[config.mk]
export PLATFORM = asap7
export DESIGN_NAME = cpu_run_monitor
export DESIGN_NICKNAME = d
export VERILOG_FILES = /design/src/rtl/cpu_run_monitor.sv
export SDC_FILE = /design/constraint.sdc
export NUM_CORES = 1
export LEC_CHECK = 0
export BUFFER_PORTS_ARGS = -buffer_cell BUFx4_ASAP7_75t_R
export CORE_ASPECT_RATIO = 0.9
export CORE_MARGIN = 2
export CORE_UTILIZATION = 35
export CORNER = BC
export CTS_CLUSTER_DIAMETER = 15
export CTS_CLUSTER_SIZE = 8
export DETAILED_ROUTE_END_ITERATION = 16
export PLACE_DENSITY = 0.69
export SKIP_LAST_GASP = 1
export SYNTH_ARGS = -nofsm -noshare
export SYNTH_HDL_FRONTEND = slang
export SYNTH_SLANG_ARGS = --single-unit
[constraint.sdc]
# times in ps, capacitances in fF
create_clock -name clk -period 530 [get_ports clk]
set_clock_uncertainty 20 [all_clocks]
set_input_delay 159 -clock clk [delete_from_list [all_inputs] [get_ports clk]]
set_output_delay 159 -clock clk [all_outputs]
set_load 0.5 [all_outputs]
[src/rtl/cpu_run_monitor.sv]
// cpu_run_monitor: runs the CPU for a bounded number of cycles, then dumps
// its register file one valid/ready beat at a time. Option: RUN_MONITOR_CHECKSUM_EN.
module cpu_run_monitor #(
  parameter int XLEN       = 32,
  parameter int NREGS      = 32,
  parameter int MAX_CYCLES = 100,
  localparam int IW        = (NREGS > 1) ? $clog2(NREGS) : 1,
  localparam int CW        = $clog2(MAX_CYCLES + 1)
) (
  input  logic            clk,
  input  logic            reset,
  input  logic            start,
  input  logic            halt,
  output logic            cpu_run,
  output logic [IW-1:0]   rf_addr,
  input  logic [XLEN-1:0] rf_data,
  output logic            dump_valid,
  input  logic            dump_ready,
  output logic [IW-1:0]   dump_idx,
  output logic [XLEN-1:0] dump_data,
  output logic            dump_last,
  output logic [CW-1:0]   cycle_count,
  output logic            done,
  output logic            timed_out,
  output logic [XLEN-1:0] checksum
);

  typedef enum logic [2:0] {
    S_IDLE,
    S_RUN,
    S_FETCH,
    S_PRESENT,
    S_DONE
  } state_t;

  localparam logic [IW-1:0] LAST_IDX = IW'(NREGS - 1);
  localparam logic [CW-1:0] CNT_LIM  = CW'(MAX_CYCLES - 1);

  state_t          state_q;
  logic            run_q;
  logic            valid_q;
  logic            last_q;
  logic            done_q;
  logic            to_q;
  logic [IW-1:0]   idx_q;
  logic [XLEN-1:0] data_q;
  logic [CW-1:0]   cnt_q;

  // Run/dump sequencer; every output comes straight from a register.
  always_ff @(posedge clk) begin
    if (reset) begin
      state_q <= S_IDLE;
      run_q   <= 1'b0;
      valid_q <= 1'b0;
      last_q  <= 1'b0;
      done_q  <= 1'b0;
      to_q    <= 1'b0;
      idx_q   <= '0;
      data_q  <= '0;
      cnt_q   <= '0;
    end else begin
      unique case (state_q)
        S_IDLE, S_DONE: begin
          if (start) begin
            state_q <= S_RUN;
            run_q   <= 1'b1;
            cnt_q   <= '0;
            done_q  <= 1'b0;
            to_q    <= 1'b0;
            idx_q   <= '0;
            data_q  <= '0;
            last_q  <= 1'b0;
          end
        end
        S_RUN: begin
          // halt wins when it lands on the final budget cycle
          if (halt || cnt_q == CNT_LIM) begin
            state_q <= S_FETCH;
            run_q   <= 1'b0;
            to_q    <= !halt;
          end else begin
            cnt_q <= cnt_q + 1'b1;
          end
        end
        S_FETCH: begin
          data_q  <= rf_data;
          last_q  <= (idx_q == LAST_IDX);
          valid_q <= 1'b1;
          state_q <= S_PRESENT;
        end
        S_PRESENT: begin
          if (dump_ready) begin
            valid_q <= 1'b0;
            if (last_q) begin
              state_q <= S_DONE;
              done_q  <= 1'b1;
              last_q  <= 1'b0;
            end else begin
              idx_q   <= idx_q + 1'b1;
              state_q <= S_FETCH;
            end
          end
        end
        default: state_q <= S_IDLE;
      endcase
    end
  end

  assign cpu_run     = run_q;
  assign rf_addr     = idx_q;
  assign dump_valid  = valid_q;
  assign dump_idx    = idx_q;
  assign dump_data   = data_q;
  assign dump_last   = last_q;
  assign cycle_count = cnt_q;
  assign done        = done_q;
  assign timed_out   = to_q;

`ifdef RUN_MONITOR_CHECKSUM_EN
  logic            accept;
  logic            restart;
  logic [XLEN-1:0] cs_q;

  assign accept  = (state_q == S_PRESENT) && dump_ready;
  assign restart = (state_q == S_IDLE || state_q == S_DONE) && start;

  // Running XOR of every accepted beat, cleared when a run starts.
  always_ff @(posedge clk) begin
    if (reset) begin
      cs_q <= '0;
    end else if (restart) begin
      cs_q <= '0;
    end else if (accept) begin
      cs_q <= cs_q ^ data_q;
    end
  end

  assign checksum = cs_q;
`else
  assign checksum = '0;
`endif

endmodule

==> results of run 1 <==
-- power by group through the flow --
stage	Sequential, mW	Combinational, mW	Clock, mW
detailed placement	0.175	0.0992	0
global placement	0.175	0.0991	0
CTS	0.169	0.0997	0.0936
finish	0.168	0.0988	0.0917
floorplan	0.172	0.0817	0
global route	0.169	0.105	0.0980
-- registers in the layout, summed over array words and instances, names as in the netlist, 3 cells and up --
name and count:
cycle_count 7, dump_data 32, dump_idx 5, state_q 3
-- kinds of logic (layout without fill, tap and decap cells) --
logic type / count (synthesis) / in the layout / share of synthesized area, %
DFF: 52 / 52 / 37.6
and+or+nand+nor: 119 / 119 / 27.0
other: 1 / 32 / 0.109
buffers and inverters: 113 / 159 / 16.6
AOI/OAI and AO/OA: 72 / 72 / 18.7
-- per-stage QoR --
| step | total power, mW | util [%] | instance area (sq um) | worst slack, ps |
|---|---|---|---|---|
| 6_report | 0.359 | 44.6 | 50.0 | 207 |
| 5_1_grt | 0.372 | 44.6 | 50.0 | 202 |
| 4_1_cts | 0.362 | 44.6 | 50.0 | 209 |
| 3_5_place_dp | 0.274 | 43.7 | 49.0 | 161 |
| 3_3_place_gp | 0.274 | 43.7 | 49.0 | 164 |
| 2_1_floorplan | 0.253 | - | 41.7 | 239 |
-- cell usage after synthesis, drive strengths merged --
master | instances | area, sq um
OA21 | 43 | 4.39
AND3 | 8 | 0.700
INV | 60 | 2.64
OR4 | 5 | 0.525
AND4 | 4 | 0.423
AO221 | 2 | 0.292
AO21 | 14 | 1.25
OAI22 | 1 | 0.146
NOR2 | 44 | 3.85
OAI21 | 1 | 0.117
AND2 | 5 | 0.496
AO32 | 5 | 0.598
AND5 | 2 | 0.233
OA211 | 1 | 0.117
AOI22 | 1 | 0.146
NAND2 | 37 | 3.30
OR2 | 4 | 0.437
AOI21 | 4 | 0.467
TIELO | 1 | 0.0437
DFFHQN | 52 | 15.2
BUF | 53 | 4.07
OR3 | 9 | 0.787
OR5 | 1 | 0.117
-- per-layer routing --
layer	up-vias	wire, microns	GRT usage [%]
M1	1209	-	-
M2	1464	379	11.4
M3	171	386	9.28
M4	76	83	2.24
M5	0	66	1.81
M6	0	0	0
M7	-	0	0
-- final cells by class --
| type | instances | share of cell area (%) |
|---|---|---|
| flip-flops and latches | 52 | 30.3 |
| tie cells | 32 | 2.80 |
| well taps | 74 | 4.32 |
| inverters | 60 | 5.28 |
| clock buffers | 7 | 1.72 |
| clock inverters | 1 | 0.233 |
| repair buffers | 91 | 18.5 |
| multi-input cells | 191 | 36.8 |
-- worst paths after layout --
path	start	endpoint	slack (ps)	cells after the start
worst min-delay path	cycle_count[4]	cycle_count[4]	26	1
worst max register to register	state_q[1]	dump_last	256	5
worst min register to register	cycle_count[4]	cycle_count[4]	26	1
worst max-delay path	dump_idx[0]	rf_addr[0]	207	2
==> impl_metrics.csv, run 1 <==
group,metric,value,unit
run_status,status,"completed",
timing,setup_viol,0,
cts,cts_root_buf,"BUFx4",
timing,period_share,61.0,%
floorplanning,die_x,15.3,microns
layout,stdcell_count,508,
layout,regArea,15.2,sq um
worst_setup_path,crit_arrival,144,ps
global_route,grt_pass1_wl,1440,microns
power_and_ir_drop,leakage,32.3,nW
floorplanning,initial_utilization,35.9,%
drt,avgViaCountPerCell,5.75,
power_and_ir_drop,seqPwrFrac,46.9,%
worst_setup_path,cp_top_family,"flip-flops",
logic_synthesis,netlist_area,40.3,sq um
power_and_ir_drop,comb_power_share,27.5,%
place,gp_congestion,0.499,
cts,worstSkewPairLatency,45,ps
drt,route.detailed.drc,0,
logic_synthesis,synth_seq_cells,52,
timing,fin_crit,323,ps
logic_synthesis,synth_seq_area_share,37.6,%
worst_setup_path,crit_path_end_kind,"output pin",
timing,worst_pin_slew,126,ps
worst_setup_path,cp_max_fo,7,
layout,n_fill_cell,606,
place,port_buffers,90,
cts,numCtsBuffers,5,
layout,area_growth,24.1,%
timing,fin_tns_setup,0,ps
layout,antenna_cells,0,
worst_setup_path,crit_chain,"INVx1 > BUFx4",
global_route,grt_max_degree,44,
drt,drtPass1Iterations,2,
drt,wl,916,microns
cts,cts-resized-gates,0,
cts,clock_path_buffers,2,
logic_synthesis,synth_cells,357,
timing,max_freq,3.09,GHz
logic_synthesis,yosysWarnings,1,
timing,drv_slew,0,
timing,finalHoldWorstSlack,25.6,ps
place,dp.cells,500,
layout,multi_input_area,18.4,sq um
cts,clock_sinks,52,
timing,slew_headroom,60.5,%
worst_setup_path,crit_slowest_cell,"DFFHQNx1",
drt,postRouteAntennaNets,0,
layout,final_common_cell,"BUFx4",
floorplanning,ioPinCount,123,
layout,final_layout_size_suffix_gt1_share,36.6,%
power_and_ir_drop,p_clk_share,25.5,%
power_and_ir_drop,vdd_drop_max,3360,uV
cts,cts.clk_slew.worst_paths,25,ps
cts,hold_buffers,0,
cts,post-cts-setup-buffers,0,
cts,tritoncts,"built",
cts,h-tree-depth,2,
global_route,grt-ovfl-total,0,
layout,nets,470,
power_and_ir_drop,powerDensity,7180,nW/um^2
logic_synthesis,synth_cell_types,34,
flow_run,cap_viol_max_count,0,
global_route,grt_pass1_vias,2907,
worst_setup_path,max_stage_delay,55,ps
power_and_ir_drop,swShare,29.2,%
floorplanning,chipHeight,14.2,microns
worst_setup_path,path_buf_inv,2,
drt,vias,2920,
worst_setup_path,crit_required,351,ps
drt,wire_per_inst,1.80,microns
global_route,grt_use_total,5.04,%
logic_synthesis,synth.avg_cell_area,0.113,sq um
power_and_ir_drop,internal_power,0.254,mW
power_and_ir_drop,switchingPower,0.105,mW
floorplanning,dieArea,217,sq um
worst_setup_path,criticalPathCategory,"reg2out",
drt,drt_iter0_drc,60,
floorplanning,core_area,112,sq um
floorplanning,num_rows,37,
hold_path,hp-class,"reg2reg",
layout,final_cell_mix,"95 x BUFx4, 59 x INVx1, 52 x DFFHQNx1",
timing,finalHoldViolations,0,
place,dpl.hpwl,728,microns
timing,rsz0062_at_grt,"false",
worst_setup_path,startpoint_type,"flop",
No activity file was read; power rests on OpenSTA's default activity.
==> run 2: changes to the inputs <==
==> constraint.sdc (replaced) <==
# times in ps, capacitances in fF
create_clock -name clk -period 332 [get_ports clk]
set_clock_uncertainty 20 [all_clocks]
set_input_delay 99.6 -clock clk [delete_from_list [all_inputs] [get_ports clk]]
set_output_delay 99.6 -clock clk [all_outputs]
set_load 0.5 [all_outputs]
==> run 2 against run 1 <==
- via count up 2.2%
- clock-buffer cell count up 1
- flip-flop and latch count unchanged
- combinational power up 61%
- wire length up 1.4%
- critical path depth unchanged
- power up 76%
- clock power up 120%
- critical endpoint unchanged
- largest power group unchanged
==> impl_metrics.csv, run 2 (synthesized netlist as in run 1, its figures left out) <==
group,metric,value,unit
worst_setup_path,crit_path_end_kind,"output pin",
hold_path,hold_depth,1,
worst_setup_path,criticalPathCategory,"reg2out",
floorplanning,num_rows,37,
global_route,grt_pass1_wl,1450,microns
timing,drv_slew,0,
global_route,grt-ovfl-total,0,
place,dp.cells,503,
cts,post-cts-setup-buffers,0,
drt,wire_per_inst,1.82,microns
power_and_ir_drop,vdd_drop_max,4020,uV
drt,drtPass1Iterations,3,
timing,fin_crit,263,ps
hold_path,hold_end,"cycle_count[4]",
layout,largest_register_ffs,32,
layout,stdcell_count,511,
layout,antenna_cells,0,
timing,finalHoldWorstSlack,24.9,ps
cts,clock_sinks,52,
worst_setup_path,reg2reg_depth,6,
timing,worst_pin_slew,71.2,ps
drt,wl,929,microns
drt,route.detailed.drc,0,
timing,finalHoldViolations,0,
global_route,grt_max_degree,34,
layout,final_cell_mix,"95 x BUFx4, 59 x INVx1, 52 x DFFHQNx1",
cts,numCtsBuffers,5,
cts,cts-resized-gates,0,
floorplanning,ioPinCount,123,
floorplanning,dieArea,217,sq um
place,gp_congestion,0.525,
layout,n_fill_cell,604,
cts,hold_buffers,0,
layout,area_growth,26.0,%
floorplanning,die_x,15.3,microns
drt,drt_iter0_drc,67,
layout,final_util,45.3,%
hold_path,holdCritStartpoint,"cycle_count[4]",
power_and_ir_drop,powerDensity,12400,nW/um^2
timing,slew_headroom,77.7,%
worst_setup_path,crit_required,212,ps
flow_run,cap_viol_max_count,0,
worst_setup_path,rrSetupSlack,96,ps
place,port_buffers,90,
timing,rsz0062_at_grt,"false",
drt,postRouteAntennaNets,0,
place,dpl.hpwl,749,microns
cts,cts_root_buf,"BUFx4",
cts,clock_path_buffers,2,
timing,fin_tns_setup,0,ps
drt,vias,2984,
global_route,grt_pass1_vias,2922,
run_status,status,"completed",
layout,final_common_cell,"BUFx4",
timing,max_freq,3.80,GHz
worst_setup_path,r2r-start,"state_q[1]",
cts,worstSkewPairLatency,44,ps
floorplanning,initial_utilization,35.9,%
layout,nets,473,
cts,cts.clk_slew.worst_paths,23,ps
power_and_ir_drop,leakage,33.1,nW
drt,avgViaCountPerCell,5.84,
cts,h-tree-depth,2,
layout,final_layout_size_suffix_gt1_share,37.1,%
worst_setup_path,cp_max_fo,7,
worst_setup_path,worstReg2RegEnd,"dump_data[31]",
global_route,grt_use_total,5.07,%
timing,period_share,79.2,%
timing,setup_viol,0,
worst_setup_path,startpoint_type,"flop",
floorplanning,core_area,112,sq um
cts,tritoncts,"built",
hold_path,hp-class,"reg2reg",
floorplanning,chipHeight,14.2,microns
worst_setup_path,startpoint,"dump_idx[0]",
worst_setup_path,crit_arrival,143,ps
[run 2: changes by cell type in the layout (fill, tap and decap cells not counted)]
cell and change:
BUFx12 -1, BUFx24 +2, BUFx3 +3, INVx6 -1
[run 2: critical path, cell delays in order (launching register included)]
cell and delay [ps]:
DFFHQNx1 55, INVx1 21, BUFx4 22
[run 2: final cells by class]
cell class | instances | area [sq um] | area share, %
multi-input cells | 191 | 18.4 | 36.2
repair buffers | 94 | 9.54 | 18.8
inverters | 60 | 2.64 | 5.20
well taps | 74 | 2.16 | 4.25
clock buffers | 8 | 1.50 | 2.96
tie cells | 32 | 1.40 | 2.76
flip-flops and latches | 52 | 15.2 | 29.9
[run 2: per-stage QoR]
step / setup slack [ps] / instance area (sq um) / power (mW)
2_1_floorplan: 100 / 41.7 / 0.404
3_3_place_gp: 67.0 / 49.3 / 0.438
3_5_place_dp: 63.9 / 49.3 / 0.438
4_1_cts: 68.5 / 50.8 / 0.635
5_1_grt: 62.2 / 50.8 / 0.651
6_report: 69.1 / 50.8 / 0.631
[run 2: worst max path at each step]
stage	end	slack, ps	cells past startpoint
5_1_grt	dump_idx[0]	62	2
2_1_floorplan	cycle_count[2]	100	5
3_3_place_gp	dump_idx[2]	67	5
6_report	rf_addr[0]	69	2
3_5_place_dp	dump_idx[2]	64	5
4_1_cts	rf_addr[0]	69	2
[run 2: where the power goes]
part	total, mW	internal, mW	switching, mW	leakage, nW
clock	0.203	0.123	0.0799	1.38
sequential	0.269	0.257	0.0120	8.54
combinational	0.159	0.0820	0.0768	23.1
total	0.631	0.462	0.169	33.1
[run 2: metal layers]
metal / wire (microns) / vias up / GRT usage (%)
M1: - / 1215 / -
M2: 359 / 1490 / 10.8
M3: 392 / 200 / 9.53
M4: 98 / 79 / 2.47
M5: 78 / 0 / 2.04
M6: 0 / 0 / 0
M7: 0 / - / 0
==> run 3: changes to the inputs <==
--- a/config.mk
+++ b/config.mk
@@ -13,7 +13,7 @@
 export CTS_CLUSTER_DIAMETER = 15
 export CTS_CLUSTER_SIZE = 8
 export DETAILED_ROUTE_END_ITERATION = 16
-export PLACE_DENSITY = 0.69
+export PLACE_DENSITY = 0.71
 export SKIP_LAST_GASP = 1
 export SYNTH_ARGS = -nofsm -noshare
 export SYNTH_HDL_FRONTEND = slang
==> constraint.sdc (replaced) <==
# times in ps, capacitances in fF
create_clock -name clk -period 222 [get_ports clk]
set_clock_uncertainty 20 [all_clocks]
set_input_delay 66.6 -clock clk [delete_from_list [all_inputs] [get_ports clk]]
set_output_delay 66.6 -clock clk [all_outputs]
set_load 0.5 [all_outputs]
==> run 3 against run 2 <==
- sequential share of layout area shrank 0.82 points
- clock-buffer cell count is the same
- highest routed layer unchanged
- clock power grew 18%
- core utilization grew 1.4 points
- power grew 41%
- critical path type unchanged
- via count grew 2.8%
- first-iteration DRC count shrank 45%
- global-route usage grew 0.10 points
- design area grew 3.0%
==> impl_metrics.csv, run 3 (synthesized netlist as in run 1, its figures left out) <==
group,metric,value,unit
drt,drt_iter0_drc,37,
global_route,grt_pass1_wl,1460,microns
timing,layout_setup_ws,2.93,ps
cts,clock_sinks,52,
timing,worst_pin_slew,64.7,ps
floorplanning,dieArea,217,sq um
floorplanning,initial_utilization,35.9,%
hold_path,hp-class,"in2reg",
worst_setup_path,crit_arrival,132,ps
power_and_ir_drop,powerDensity,17100,nW/um^2
cts,clock_path_buffers,2,
layout,area_growth,29.8,%
layout,n_fill_cell,607,
worst_setup_path,crit_chain,"BUFx3 > INVx1 > BUFx4",
cts,numCtsBuffers,5,
worst_setup_path,reg2reg_depth,6,
place,port_buffers,90,
drt,m3_length,415,microns
worst_setup_path,crit_path_end_kind,"output pin",
timing,drv_slew,0,
drt,wl_m2,358,microns
timing,rsz0062_at_grt,"true",
timing,slew_headroom,79.8,%
drt,postRouteAntennaNets,0,
worst_setup_path,cp_max_fo,5,
drt,avgViaCountPerCell,5.77,
drt,wire_per_inst,1.80,microns
floorplanning,num_rows,37,
timing,finalHoldViolations,0,
floorplanning,ioPinCount,123,
timing,setup_viol,0,
drt,drtPass1Iterations,2,
layout,final_layout_size_suffix_gt1_share,40.6,%
worst_setup_path,r2r-start,"cycle_count[5]",
drt,vias,3068,
global_route,grt_use_total,5.17,%
worst_setup_path,worstReg2RegEnd,"cycle_count[6]",
worst_setup_path,rrSetupSlack,14,ps
worst_setup_path,crit_slowest_cell,"DFFHQNx1",
worst_setup_path,criticalPathCategory,"reg2out",
global_route,grt-ovfl-total,0,
floorplanning,core_area,112,sq um
worst_setup_path,crit_required,135,ps
place,gp_congestion,0.510,
hold_path,holdCritStartpoint,"halt",
timing,fin_crit,219,ps
worst_setup_path,startpoint_type,"flop",
cts,cts_root_buf,"BUFx4",
layout,nets,494,
worst_setup_path,max_stage_delay,42,ps
timing,period_share,98.7,%
layout,largest_register_ffs,32,
hold_path,hold_end,"cycle_count[3]",
cts,tritoncts,"built",
layout,stdcell_count,532,
cts,h-tree-depth,2,
drt,wl,957,microns
cts,hold_buffers,0,
place,dp.cells,516,
layout,final_common_cell,"BUFx4",
hold_path,hold_depth,3,
floorplanning,chipHeight,14.2,microns
power_and_ir_drop,leakage,35.3,nW
layout,antenna_cells,0,
global_route,grt_max_degree,34,
drt,route.detailed.drc,0,
run_status,status,"completed",
place,dpl_worst_slack,0.0156,ps
layout,final_cell_mix,"95 x BUFx4, 58 x INVx1, 50 x DFFHQNx1",
timing,max_freq,4.56,GHz
drt,wl_m4,97,microns
place,dpl.hpwl,762,microns
cts,worstSkewPairLatency,44,ps
cts,cts.clk_slew.worst_paths,22,ps
power_and_ir_drop,vdd_drop_max,8170,uV
floorplanning,die_x,15.3,microns
global_route,grt_pass1_vias,2933,
flow_run,cap_viol_max_count,0,
run 3: through the flow:
stage	TNS (ps)	util (%)	total power, mW	instance area, sq um	hold WS [ps]
floorplan	0	-	0.605	41.7	21.0
CTS	0	46.1	0.900	51.8	24.9
detailed placement	0	45.0	0.667	50.5	26.5
global placement	0	45.0	0.666	50.5	26.6
global route	-1.51	46.6	0.922	52.3	24.3
finish	0	46.6	0.892	52.3	25.7
run 3: worst max-delay path by stage:
stage / endpoint / slack, ps / startpoint
floorplan: dump_idx[3] / 21 / state_q[0]
global placement: cycle_count[2] / 1 / halt
detailed placement: cycle_count[2] / 0.02 / halt
CTS: cycle_count[3] / 0.8 / cycle_count[3]
global route: cycle_count[3] / -2 / cycle_count[3]
finish: cycle_count[3] / 3 / cycle_count[3]
run 3: area by class of cell:
type / instances / area [sq um] / area share [%]
sequential: 52 / 15.2 / 29.0
tie: 32 / 1.40 / 2.68
inverter: 60 / 2.65 / 5.07
timing repair buffer: 115 / 11.4 / 21.9
multi-input combinational: 191 / 18.4 / 35.1
clock buffer: 8 / 1.09 / 2.09
tap: 74 / 2.16 / 4.12
run 3: timing repair:
| action | in CTS | in global routing |
|---|---|---|
| cloned | 0 | 0 |
| endpoints found under the setup margin | 3 | 6 |
| gates resized for setup | 1 | 2 |
| setup buffers | 2 | 7 |
run 3: power by group:
| part | switching (mW) | internal (mW) | total (mW) |
|---|---|---|---|
| Sequential | 0.0150 | 0.385 | 0.400 |
| Clock | 0.113 | 0.126 | 0.239 |
| Combinational | 0.121 | 0.133 | 0.254 |
| Total | 0.249 | 0.643 | 0.892 |
run 3: critical path, delay by kind of cell, from the launching register on:
family / cells / cell delay [ps]
buffers and inverters: 3 / 46
DFF: 1 / 42
run 3: layer usage:
layer	GRT usage (%)	vias to the layer above	part of all wire, %
M7	0	-	0
M6	0	0	0
M5	2.44	0	9.0
M4	2.41	86	10
M3	9.98	222	43
M2	10.6	1503	37
M1	-	1257	-
